===== src/rtl/io_bus_bridge.sv =====
// ---------------------------------------------------------------------------
// io_bus_bridge
//
// Bridges a single-outstanding CPU IO request onto an 8-slot device bus.
// CpuAddr[6:4] picks the device slot and CpuAddr[3:0] the register. A request
// to a populated slot selects that device until it acks or the access times
// out. A request to an empty slot errors at once. Every transaction ends with
// a one-cycle CpuAck pulse. CpuErr qualifies that pulse.
//
// Parameters
//   SLOT_ENABLE    : one bit per slot, 1 = populated
//   TIMEOUT_CYCLES : max ACCESS cycles before an error (1..255)
//
// Ports
//   Clock, Reset          : rising-edge clock, async active-high reset
//   CpuReq/Write/Addr/WData: CPU request, held until CpuAck
//   CpuRData/Ack/Err       : registered response
//   IoSel                 : one-hot device select, high only during ACCESS
//   IoWrite/RegAddr/WData : request fields latched when the request is taken
//   IoRData, IoAck        : per-slot read data (32b each) and acknowledge
//   ErrAddr               : CpuAddr of the most recent errored transaction
//
// All outputs come straight from flops. No combinational path runs from any
// input to any output.
// ---------------------------------------------------------------------------
module io_bus_bridge #(
    parameter logic [7:0]  SLOT_ENABLE    = 8'b0000_1011,
    parameter int unsigned TIMEOUT_CYCLES = 16
) (
    input  logic         Clock,
    input  logic         Reset,
    input  logic         CpuReq,
    input  logic         CpuWrite,
    input  logic [6:0]   CpuAddr,
    input  logic [31:0]  CpuWData,
    output logic [31:0]  CpuRData,
    output logic         CpuAck,
    output logic         CpuErr,
    output logic [7:0]   IoSel,
    output logic         IoWrite,
    output logic [3:0]   IoRegAddr,
    output logic [31:0]  IoWData,
    input  logic [255:0] IoRData,
    input  logic [7:0]   IoAck,
    output logic [6:0]   ErrAddr
);

    localparam int CW = $clog2(TIMEOUT_CYCLES + 1);
    // The last ACCESS cycle is the one where the counter reads TIMEOUT_CYCLES-1.
    localparam logic [CW-1:0] CNT_LAST = CW'(TIMEOUT_CYCLES - 1);

    typedef enum logic [1:0] {
        IDLE   = 2'd0,
        ACCESS = 2'd1,
        RESP   = 2'd2
    } state_t;

    state_t         state, state_nxt;
    logic [2:0]     slot, slot_nxt;
    logic [CW-1:0]  cnt, cnt_nxt;

    logic [31:0]    rdata_nxt;
    logic           ack_nxt, err_nxt;
    logic [7:0]     sel_nxt;
    logic           write_nxt;
    logic [3:0]     regaddr_nxt;
    logic [31:0]    wdata_nxt;
    logic [6:0]     erraddr_nxt;

    // Only the selected slot's ack and read word matter. The other IoAck bits
    // never reach the FSM.
    logic           slot_ack;
    logic [31:0]    slot_rdata;

    assign slot_ack   = IoAck[slot];
    assign slot_rdata = IoRData[{slot, 5'd0} +: 32];

    // ------------------------------------------------------------------
    // State and output registers
    // ------------------------------------------------------------------
    always_ff @(posedge Clock or posedge Reset) begin
        if (Reset) begin
            state     <= IDLE;
            slot      <= 3'd0;
            cnt       <= '0;
            CpuRData  <= 32'd0;
            CpuAck    <= 1'b0;
            CpuErr    <= 1'b0;
            IoSel     <= 8'd0;
            IoWrite   <= 1'b0;
            IoRegAddr <= 4'd0;
            IoWData   <= 32'd0;
            ErrAddr   <= 7'd0;
        end else begin
            state     <= state_nxt;
            slot      <= slot_nxt;
            cnt       <= cnt_nxt;
            CpuRData  <= rdata_nxt;
            CpuAck    <= ack_nxt;
            CpuErr    <= err_nxt;
            IoSel     <= sel_nxt;
            IoWrite   <= write_nxt;
            IoRegAddr <= regaddr_nxt;
            IoWData   <= wdata_nxt;
            ErrAddr   <= erraddr_nxt;
        end
    end

    // ------------------------------------------------------------------
    // Next-state and next-output logic.
    // The registered outputs are computed one cycle early from the state
    // being entered. This way IoSel is high exactly during ACCESS, and
    // CpuAck/CpuErr are high exactly during RESP.
    // ------------------------------------------------------------------
    always_comb begin
        state_nxt   = state;
        slot_nxt    = slot;
        cnt_nxt     = cnt;
        rdata_nxt   = CpuRData;
        ack_nxt     = 1'b0;
        err_nxt     = 1'b0;
        sel_nxt     = 8'd0;
        write_nxt   = IoWrite;
        regaddr_nxt = IoRegAddr;
        wdata_nxt   = IoWData;
        erraddr_nxt = ErrAddr;

        case (state)
            IDLE: begin
                if (CpuReq) begin
                    slot_nxt    = CpuAddr[6:4];
                    regaddr_nxt = CpuAddr[3:0];
                    write_nxt   = CpuWrite;
                    wdata_nxt   = CpuWData;
                    cnt_nxt     = '0;
                    if (SLOT_ENABLE[CpuAddr[6:4]]) begin
                        state_nxt = ACCESS;
                        sel_nxt   = 8'b1 << CpuAddr[6:4];
                    end else begin
                        // Empty slot: skip ACCESS and respond next cycle.
                        state_nxt   = RESP;
                        ack_nxt     = 1'b1;
                        err_nxt     = 1'b1;
                        rdata_nxt   = 32'd0;
                        erraddr_nxt = CpuAddr;
                    end
                end
            end

            ACCESS: begin
                if (slot_ack) begin
                    // An ack wins over a timeout that falls in the same cycle.
                    state_nxt = RESP;
                    ack_nxt   = 1'b1;
                    rdata_nxt = IoWrite ? 32'd0 : slot_rdata;
                end else if (cnt == CNT_LAST) begin
                    state_nxt   = RESP;
                    ack_nxt     = 1'b1;
                    err_nxt     = 1'b1;
                    rdata_nxt   = 32'd0;
                    erraddr_nxt = {slot, IoRegAddr};
                    cnt_nxt     = cnt + CW'(1);
                end else begin
                    cnt_nxt = cnt + CW'(1);
                    sel_nxt = IoSel;
                end
            end

            RESP: begin
                state_nxt = IDLE;
            end

            default: begin
                state_nxt = IDLE;
            end
        endcase
    end

endmodule


===== config.mk =====
export PLATFORM = asap7
export DESIGN_NAME = io_bus_bridge
export DESIGN_NICKNAME = d
export VERILOG_FILES = /design/src/rtl/io_bus_bridge.sv
export SDC_FILE = /design/constraint.sdc
export NUM_CORES = 1
export LEC_CHECK = 0
export ABC_AREA = 1
export BUFFER_PORTS_ARGS = -buffer_cell BUFx2_ASAP7_75t_R
export CORE_UTILIZATION = 54
export CORNER = WC
export CTS_CLUSTER_DIAMETER = 20
export DETAILED_ROUTE_END_ITERATION = 10
export PLACE_DENSITY_LB_ADDON = 0.05
export SLEW_MARGIN = 10
export SYNTH_ARGS = -nofsm -noshare
export SYNTH_HDL_FRONTEND = slang
export SYNTH_SLANG_ARGS = --single-unit

===== constraint.sdc =====
# times in ps, capacitances in fF
create_clock -name Clock -period 1420 [get_ports Clock]
set_clock_uncertainty 15 [all_clocks]
set_input_delay 213 -clock Clock [delete_from_list [all_inputs] [get_ports Clock]]
set_output_delay 213 -clock Clock [all_outputs]
set_load 0.5 [all_outputs]

==> impl_metrics.env, run 1 <==
export IMPL_status="finished, final reports clean"
export IMPL_reg2reg_depth=9
export IMPL_ctsHoldBuffers=0
export IMPL_holdPathEnd="CpuRData[20]$_DFFE_PP0P_"
export IMPL_core_area_um2=213
export IMPL_pwr_share_comb=0.717
export IMPL_rsz0062_at_grt="false"
export IMPL_grt_max_degree=86
export IMPL_crit_reg2reg_launch="slot[1]$_DFFE_PP0P_"
export IMPL_power_leakage_nw=1460
export IMPL_totalWireLength_mm=3.16
export IMPL_rows=54
export IMPL_clock_sinks=91
export IMPL_synth_comb_area_leader="compound AO/OA/AOI/OAI gates"
export IMPL_dp_hpwl_mm=2.49
export IMPL_cts_buffers=9
export IMPL_critPathArrivalTime_ps=953
export IMPL_ys_seq_area_frac=0.295
export IMPL_die_y_um=16.7
export IMPL_synth_area_leader_cell="DFFASRHQNx1"
export IMPL_overflow=0
export IMPL_synthCells=973
export IMPL_n_antenna_cell=0
export IMPL_drc=0
export IMPL_synth_warnings=1
export IMPL_num_vias=10100
export IMPL_worstSetupPathType="register to register"
export IMPL_synth_xor_area_frac=0
export IMPL_final_period_utilization=0.637
export IMPL_grt_pass1_vias=9544
export IMPL_worstHoldStart="CpuRData[20]$_DFFE_PP0P_"
export IMPL_ys_ff_latch=91
export IMPL_htreeDepth=3
export IMPL_vdd_drop_max_uv=2110
export IMPL_maxSlewHeadroom=0.0951
export IMPL_synth_avg_cell_area_um2=0.120
export IMPL_holdPathStages=1
export IMPL_floorplan_die_width_um=16.7
export IMPL_setup_viol_count_final=0
export IMPL_netSwitchingFraction=0.511
export IMPL_drv_slew=0
export IMPL_maxCapViolCount=0
export IMPL_internal_power_uw=235
export IMPL_m4WireLength_um=392
export IMPL_max_slew_worst_pin_slew_ps=290
export IMPL_drt_initial_drc_count=165
export IMPL_synth_simple_gate_area_frac=0.210
export IMPL_reg2reg_slack_ps=515
export IMPL_clock_path_buffers=2
export IMPL_pwr_share_clk=0.069
export IMPL_switchingPower_uw=247
export IMPL_design_area_um2=148
export IMPL_cp_max_fo=75
export IMPL_synth_fa_ha_area_frac=0
export IMPL_period_needed_ps=905
export IMPL_placed_area_um2=147
export IMPL_netlist_area_leader_share=0.295
export IMPL_root_buffer="BUFx4"
export IMPL_io_pins=393
export IMPL_grt_pass1_wl_mm=4.90
export IMPL_async_flop_share=1.00
export IMPL_area_delta_synth_final_pct=26.9
export IMPL_fillers=1309
export IMPL_synth_area_top_cells="DFFASRHQNx1, OAI21x1, NOR2x1"
export IMPL_synth_compound_area_frac=0.381
export IMPL_final_nets=1705
export IMPL_drive_above_1_share=0.340
export IMPL_required_ps=1468
export IMPL_cp_end_kind="register"
export IMPL_synth_top_flop_cell="DFFASRHQNx1"
export IMPL_start_util=0.548
export IMPL_first_pass_iters=4
export IMPL_gp_congestion=0.582
export IMPL_die_area_um2=279
export IMPL_wl_m2_mm=1.11
export IMPL_final_hold_viol_count=0
export IMPL_clk_transition_reported_paths_ps=44
export IMPL_synth_common_cells="OAI21x1, NOR2x1, INVx1"
export IMPL_synth_most_common_cell="OAI21x1"
export IMPL_grtUsageTotal=0.137
export IMPL_pwr_share_seq=0.215
export IMPL_critPathLaunchType="register"
export IMPL_r2r_end="CpuRData[8]$_DFFE_PP0P_"
export IMPL_cts_resized=0
export IMPL_ys_types=30
export IMPL_power_density_mw_per_mm2=3260
export IMPL_max_freq_ghz=1.11
export IMPL_fin_tns_setup_ps=0
export IMPL_worstSkewPairLatency_ps=97
export IMPL_syn_cell_area_um2=117
export IMPL_io_buffer_count=387
export IMPL_wl_m3_mm=1.35
export IMPL_vias_per_cell=6.67
export IMPL_post_cts_setup_buffers=0
export IMPL_wl_per_cell_um=2.09
export IMPL_drtAntennaViolNets=0
export IMPL_cts_tree="done"
export IMPL_hold_path_class="register to register"
## how the worst max path moves through the flow
stage | start | endpoint | slack (ps) | depth (start not counted)
6_report | slot[1]$_DFFE_PP0P_ | CpuRData[8]$_DFFE_PP0P_ | 515 | 9
5_1_grt | slot[1]$_DFFE_PP0P_ | CpuRData[14]$_DFFE_PP0P_ | 476 | 9
4_1_cts | slot[1]$_DFFE_PP0P_ | CpuAck$_DFF_PP0_ | 527 | 9
3_5_place_dp | slot[1]$_DFFE_PP0P_ | CpuAck$_DFF_PP0_ | 536 | 9
3_3_place_gp | slot[1]$_DFFE_PP0P_ | CpuAck$_DFF_PP0_ | 545 | 9
2_1_floorplan | Reset | CpuAck$_DFF_PP0_ | 768 | 1
## stage by stage
step / power (mW) / setup WS (ps) / std cells / utilization / hold slack (ps)
after global routing: 0.507 / 476 / 1510 / 0.695 / 68.7
final: 0.484 / 515 / 1510 / 0.695 / 66.1
after global placement: 0.449 / 545 / 1495 / 0.687 / 67.2
after CTS: 0.484 / 527 / 1510 / 0.695 / 66.8
after floorplan: 0.395 / 768 / 1067 / - / 64.0
after detailed placement: 0.451 / 536 / 1495 / 0.687 / 67.6
## cell usage in the layout (no fill, tap or decap)
cell type | Yosys | layout
INVx6 | 0 | 2
OA21x2 | 3 | 3
OR4x1 | 1 | 1
AND3x1 | 1 | 1
TIELOx1 | 1 | 5
NOR2x2 | 5 | 5
AND2x2 | 41 | 41
INVx2 | 3 | 3
NOR3x1 | 2 | 2
NAND2x2 | 2 | 2
BUFx4 | 1 | 9
NOR2x1 | 149 | 149
OR2x2 | 1 | 1
AOI21x1 | 70 | 70
CKINVDCx6p67 | 0 | 1
NAND3x1 | 11 | 11
TIEHIx1 | 1 | 91
AO21x2 | 1 | 1
INVx4 | 3 | 3
INVx1 | 126 | 125
OAI21x1 | 249 | 249
BUFx2 | 48 | 392
NAND2x1 | 50 | 50
DFFASRHQNx1 | 91 | 91
BUFx5 | 10 | 6
BUFx3 | 13 | 2
INVx5 | 1 | 4
INVx3 | 0 | 1
AO21x1 | 79 | 79
OR3x1 | 2 | 2
## per-layer routing
metal,share of wire,vias up,track usage
M4,0.12,266,0.0606
M3,0.43,792,0.238
M1,-,3880,-
M6,0,0,0
M5,0.095,0,0.0720
M2,0.35,5136,0.309
M7,0,-,0
## final cells by class
cell class,count,area (µm²),area share
well taps,108,3.15,0.0212
clock buffers,9,0.919,0.00620
clock inverters,6,0.831,0.00561
flip-flops and latches,91,34.5,0.233
inverters,133,6.14,0.0414
multi-input cells,667,69.1,0.466
repair buffers,400,29.5,0.199
tie cells,96,4.20,0.0283
## kinds of logic (layout without fill, tap and decap cells)
group                  count (synthesis)  after routing
AO/OA/AOI/OAI                        402            402
flip-flops                            91             91
buffers and inverters                213            548
AND/OR/NAND/NOR                      265            265
other                                  2             96
## power groups by stage
stage	clock network, mW	logic [mW]	registers, mW
after floorplan	0	0.293	0.103
after global placement	0	0.343	0.105
after detailed placement	0	0.345	0.106
after CTS	0.0338	0.346	0.104
after global routing	0.0356	0.366	0.105
final	0.0332	0.347	0.104
## sequential cells by signal, indices dropped and copies added (netlist names)
name and count:
CpuRData 32, IoWData 32, ErrAddr 7, cnt 5, IoRegAddr 4, IoSel 3
slot 3, state 2, CpuAck 1, CpuErr 1, IoWrite 1
## worst max-delay path, cell delays in order, from the launching register on
cell and delay, ps:
DFFASRHQNx1 119, BUFx5 110, BUFx5 153, OAI21x1 39
OAI21x1 27, NOR2x1 44, NOR3x1 112, BUFx2 136
NAND2x1 39, OAI21x1 19
(Power assumes the default switching activity.)
==> run 2, diff against run 1 <==
- ABC_AREA: 1 -> 0
- CORE_UTILIZATION: 54 -> 51
- clock period: 1420 -> 910 ps (I/O delays scaled with it)
==> run 2 against run 1 <==
Compared with the run above:
- sequential power increased by 58%
- combinational power increased by 54%
- via count increased by 4.8%
- flip-flop and latch count unchanged
- core utilization decreased by 4.3 points
- final area increased by 1.6%
- largest power group unchanged
==> impl_metrics.env, run 2 <==
export IMPL_power_density_mw_per_mm2=4980
export IMPL_reg2reg_depth=6
export IMPL_cp_end_kind="register"
export IMPL_clk_transition_reported_paths_ps=45
export IMPL_grt_pass1_wl_mm=5.21
export IMPL_wl_per_cell_um=2.34
export IMPL_worstSkewPairLatency_ps=99
export IMPL_grt_max_degree=67
export IMPL_pwr_share_clk=0.069
export IMPL_n_antenna_cell=0
export IMPL_drive_above_1_share=0.556
export IMPL_post_cts_setup_buffers=0
export IMPL_cts_resized=0
export IMPL_reg_top3="CpuRData x32, IoWData x32, ErrAddr x7"
export IMPL_crit_reg2reg_launch="slot[0]$_DFFE_PP0P_"
export IMPL_wl_m2_mm=1.16
export IMPL_maxSlewHeadroom=0.126
export IMPL_floorplan_die_width_um=17.3
export IMPL_overflow=0
export IMPL_synthCells=945
export IMPL_area_delta_synth_final_pct=25.7
export IMPL_critPathArrivalTime_ps=845
export IMPL_root_buffer="BUFx4"
export IMPL_grt_pass1_vias=10100
export IMPL_clock_sinks=91
export IMPL_drtAntennaViolNets=0
export IMPL_cts_tree="done"
export IMPL_cts_buffers=9
export IMPL_async_flop_share=1.00
export IMPL_setup_viol_count_final=0
export IMPL_dp_hpwl_mm=2.64
export IMPL_most_common_layout_cells="BUFx2, NAND2x1, INVx1, DFFASRHQNx1, TIEHIx1"
export IMPL_io_pins=393
export IMPL_gp_congestion=0.596
export IMPL_top_layer="M5"
export IMPL_seqCellArea_um2=34.5
export IMPL_netSwitchingFraction=0.437
export IMPL_crit_path_start="slot[0]$_DFFE_PP0P_"
export IMPL_ys_ff_latch=91
export IMPL_critPathLaunchType="register"
export IMPL_drv_slew=0
export IMPL_ys_types=35
export IMPL_cp_max_fo=33
export IMPL_fillers=1371
export IMPL_htreeDepth=3
export IMPL_netlist_area_leader_share=0.288
export IMPL_ctsHoldBuffers=0
export IMPL_pwr_share_seq=0.218
export IMPL_final_hold_viol_count=0
export IMPL_worstSetupPathType="register to register"
export IMPL_layout_commonest_cell="BUFx2"
export IMPL_r2r_end="CpuRData[22]$_DFFE_PP0P_"
export IMPL_synth_common_cells="NAND2x1, INVx1, BUFx2"
export IMPL_m4WireLength_um=515
export IMPL_power_leakage_nw=1540
export IMPL_die_area_um2=300
export IMPL_vias_per_cell=7.19
export IMPL_period_needed_ps=791
export IMPL_wl_m3_mm=1.48
export IMPL_rsz0062_at_grt="false"
export IMPL_reg2reg_slack_ps=119
export IMPL_syn_cell_area_um2=120
export IMPL_finalPower_uw=750
export IMPL_vdd_drop_max_uv=2050
export IMPL_final_period_utilization=0.869
export IMPL_max_slew_worst_pin_slew_ps=280
export IMPL_crit_end="CpuRData[22]$_DFFE_PP0P_"
export IMPL_synth_area_top_cells="DFFASRHQNx1, NAND2x1, OA211x2"
export IMPL_die_y_um=17.3
export IMPL_switchingPower_uw=328
export IMPL_synth_top_flop_cell="DFFASRHQNx1"
export IMPL_max_freq_ghz=1.26
export IMPL_num_vias=10600
export IMPL_rows=56
export IMPL_final_nets=1659
export IMPL_clock_path_buffers=2
export IMPL_totalWireLength_mm=3.43
export IMPL_internal_power_uw=420
export IMPL_synth_most_common_cell="NAND2x1"
export IMPL_synth_warnings=1
export IMPL_pwr_share_comb=0.713
export IMPL_drt_initial_drc_count=291
export IMPL_drc=0
export IMPL_core_area_um2=231
export IMPL_grtUsageTotal=0.135
export IMPL_fin_tns_setup_ps=0
export IMPL_hold_path_class="primary input to register"
export IMPL_start_util=0.519
export IMPL_io_buffer_count=387
export IMPL_required_ps=964
export IMPL_synth_area_leader_cell="DFFASRHQNx1"
export IMPL_status="finished, final reports clean"
export IMPL_ys_seq_area_frac=0.288
export IMPL_synth_avg_cell_area_um2=0.127
export IMPL_maxCapViolCount=0
export IMPL_multiInputGateArea_um2=72.8
export IMPL_first_pass_iters=6
## run 2: metal layers
layer | up-vias | global-route usage
M6 | 0 | 0
M4 | 213 | 0.0695
M7 | - | 0
M1 | 4028 | -
M3 | 876 | 0.246
M2 | 5440 | 0.285
M5 | 0 | 0.0694
## run 2: power groups by stage
stage,sequential [mW],combinational [mW],clock [mW]
6_report,0.164,0.535,0.0514
5_1_grt,0.166,0.560,0.0543
4_1_cts,0.164,0.536,0.0521
3_5_place_dp,0.167,0.534,0
3_3_place_gp,0.166,0.532,0
2_1_floorplan,0.160,0.448,0
## run 2: how the worst min path moves through the flow
stage          slack (ps)               startpoint  depth (start not counted)                      end
4_1_cts                50               CpuAddr[4]                          2     IoSel[1]$_DFFE_PP0P_
6_report               52               CpuAddr[4]                          2     IoSel[1]$_DFFE_PP0P_
3_3_place_gp           90  IoWData[13]$_DFFE_PP0P_                          2  IoWData[13]$_DFFE_PP0P_
5_1_grt                47               CpuAddr[4]                          2     IoSel[1]$_DFFE_PP0P_
2_1_floorplan          85      slot[2]$_DFFE_PP0P_                          1      slot[2]$_DFFE_PP0P_
3_5_place_dp           90  IoWData[23]$_DFFE_PP0P_                          2  IoWData[23]$_DFFE_PP0P_
## run 2: metrics by stage
step	cell area, µm²	hold slack, ps	instances	utilization	setup WS, ps
5_1_grt	151	47.1	1469	0.652	88.2
3_5_place_dp	149	90.1	1453	0.645	130
3_3_place_gp	149	89.9	1453	0.645	139
2_1_floorplan	124	85.0	1039	-	334
6_report	151	51.9	1469	0.652	119
4_1_cts	151	50.3	1469	0.652	123
## run 2: logic make-up (layout without fill, tap and decap cells)
kind of cell | after synthesis | in the layout | share of synthesized area
and+or+nand+nor | 329 | 329 | 0.264
AOI/OAI and AO/OA | 317 | 317 | 0.343
DFF | 91 | 91 | 0.288
buffers and inverters | 206 | 524 | 0.104
other | 2 | 96 | 0.000730
## run 2: layout make-up
| class | instances | area share |
|---|---|---|
| repair buffers | 405 | 0.197 |
| clock inverters | 5 | 0.00310 |
| well taps | 112 | 0.0217 |
| inverters | 103 | 0.0311 |
| tie cells | 96 | 0.0279 |
| clock buffers | 11 | 0.00707 |
| flip-flops and latches | 91 | 0.229 |
| multi-input cells | 646 | 0.483 |
## run 2: worst max-delay path, stage by stage, from the launching register on
cell         delay (ps)
DFFASRHQNx1         185
NOR2x2              141
OA211x2             113
AOI21x1              74
AND3x1               63
BUFx2                95
AO21x2               56
==> run 3, diff against run 2 <==
- clock period: 910 -> 730 ps (I/O delays scaled with it)
==> run 3 against run 2 <==
Compared with the run above:
- combinational power rose by 25%
- wire length increased by 0.67%
- global-route usage is 0.26 points higher
- first-iteration DRC count increased by 6.9%
- critical path type unchanged
- via count up 2.2%
- sequential share of layout area fell by 0.15 points
- sequential power grew 26%
==> impl_metrics.env, run 3 (same netlist as run 2, synthesis figures left out) <==
export IMPL_status="finished, final reports clean"
export IMPL_vias_per_cell=7.32
export IMPL_worstHoldStart="CpuAddr[4]"
export IMPL_cp_num_buf_inv=2
export IMPL_holdPathEnd="IoSel[1]$_DFFE_PP0P_"
export IMPL_area_delta_synth_final_pct=26.5
export IMPL_required_ps=783
export IMPL_hold_path_class="primary input to register"
export IMPL_wl_m2_mm=1.19
export IMPL_wl_m3_mm=1.51
export IMPL_rows=56
export IMPL_setup_viol_count_final=0
export IMPL_critPathMaxStageDelay_ps=151
export IMPL_layout_commonest_cell="BUFx2"
export IMPL_m4WireLength_um=510
export IMPL_cp_max_fo=19
export IMPL_post_cts_setup_buffers=0
export IMPL_clock_path_buffers=2
export IMPL_cts_resized=0
export IMPL_setup_ws_ps=127
export IMPL_max_slew_worst_pin_slew_ps=261
export IMPL_most_common_layout_cells="BUFx2, NAND2x1, INVx1, DFFASRHQNx1, TIEHIx1"
export IMPL_r2r_end="ErrAddr[5]$_DFFE_PP0P_"
export IMPL_critical_path_top_delay_family="buffers and inverters"
export IMPL_grt_pass1_vias=10300
export IMPL_power_density_mw_per_mm2=6230
export IMPL_fin_tns_setup_ps=0
export IMPL_worstSetupPathType="register to register"
export IMPL_wl_per_cell_um=2.35
export IMPL_first_pass_iters=4
export IMPL_grt_pass1_wl_mm=5.31
export IMPL_vdd_drop_max_uv=2290
export IMPL_reg2reg_slack_ps=127
export IMPL_critPathLaunchType="register"
export IMPL_reg_top3="CpuRData x32, IoWData x32, ErrAddr x7"
export IMPL_worstSkewPairLatency_ps=99
export IMPL_die_y_um=17.3
export IMPL_cts_tree="done"
export IMPL_maxSlewHeadroom=0.185
export IMPL_htreeDepth=3
export IMPL_grt_max_degree=69
export IMPL_dp_hpwl_mm=2.66
export IMPL_placed_area_um2=150
export IMPL_power_leakage_nw=1560
export IMPL_critPathArrivalTime_ps=656
export IMPL_core_area_um2=231
export IMPL_crit_reg2reg_launch="state[0]$_DFFE_PP0P_"
export IMPL_period_needed_ps=603
export IMPL_design_area_um2=152
export IMPL_cp_end_kind="register"
export IMPL_gp_congestion=0.596
export IMPL_overflow=0
export IMPL_final_nets=1663
export IMPL_totalWireLength_mm=3.46
export IMPL_grtUsageTotal=0.137
export IMPL_floorplan_die_width_um=17.3
export IMPL_rsz0062_at_grt="false"
export IMPL_io_pins=393
export IMPL_clk_transition_reported_paths_ps=47
export IMPL_holdPathStages=2
export IMPL_drv_slew=0
export IMPL_n_antenna_cell=0
export IMPL_clock_sinks=91
export IMPL_final_period_utilization=0.826
export IMPL_maxCapViolCount=0
export IMPL_post_place_ws_ps=145
export IMPL_die_area_um2=300
export IMPL_num_vias=10800
export IMPL_drc=0
export IMPL_drt_initial_drc_count=311
export IMPL_io_buffer_count=387
export IMPL_cp_cell_sequence="INVx1 > NAND2x1 > BUFx2 > OR3x1 > AO21x1 > AND3x1"
export IMPL_cts_buffers=9
export IMPL_start_util=0.519
export IMPL_reg2reg_depth=6
export IMPL_cpMaxStageDelayCell="DFFASRHQNx1"
export IMPL_max_freq_ghz=1.66
export IMPL_drive_above_1_share=0.557
export IMPL_root_buffer="BUFx4"
export IMPL_fillers=1310
export IMPL_ctsHoldBuffers=0
export IMPL_final_hold_viol_count=0
export IMPL_drtAntennaViolNets=0
## run 3: power breakdown
| part | leakage, nW | internal [mW] | switching [mW] |
|---|---|---|---|
| Clock | 29.5 | 0.0269 | 0.0428 |
| Sequential | 203 | 0.179 | 0.0274 |
| Combinational | 1330 | 0.325 | 0.341 |
| Total | 1560 | 0.531 | 0.412 |
## run 3: how the worst max path moves through the flow
stage | from | end | depth (start not counted)
after floorplan | Reset | CpuAck$_DFF_PP0_ | 1
after global placement | state[0]$_DFFE_PP0P_ | CpuRData[20]$_DFFE_PP0P_ | 5
after detailed placement | slot[0]$_DFFE_PP0P_ | CpuRData[29]$_DFFE_PP0P_ | 6
after CTS | state[0]$_DFFE_PP0P_ | ErrAddr[5]$_DFFE_PP0P_ | 6
after global routing | state[0]$_DFFE_PP0P_ | ErrAddr[5]$_DFFE_PP0P_ | 6
final | state[0]$_DFFE_PP0P_ | ErrAddr[5]$_DFFE_PP0P_ | 6
## run 3: area by class of cell
class,count,area [µm²],area share
timing repair buffer,409,30.2,0.199
sequential,91,34.5,0.228
inverter,103,4.68,0.0309
tie,96,4.20,0.0277
clock inverter,5,0.758,0.00500
multi-input combinational,646,72.8,0.480
tap,112,3.27,0.0215
clock buffer,11,1.20,0.00789
## run 3: through the flow
stage	cells	utilization	power [mW]	hold WS, ps
2_1_floorplan	1039	-	0.757	85.0
3_3_place_gp	1457	0.647	0.873	89.9
3_5_place_dp	1457	0.647	0.877	90.0
4_1_cts	1473	0.656	0.946	23.0
5_1_grt	1473	0.656	0.984	18.1
6_report	1473	0.656	0.944	24.8
## run 3: metal layers
metal,track usage,vias to the layer above,part of all wire
M6,0,0,0
M1,-,4036,-
M4,0.0710,206,0.15
M2,0.299,5627,0.34
M7,0,-,0
M3,0.252,920,0.44
M5,0.0597,0,0.070
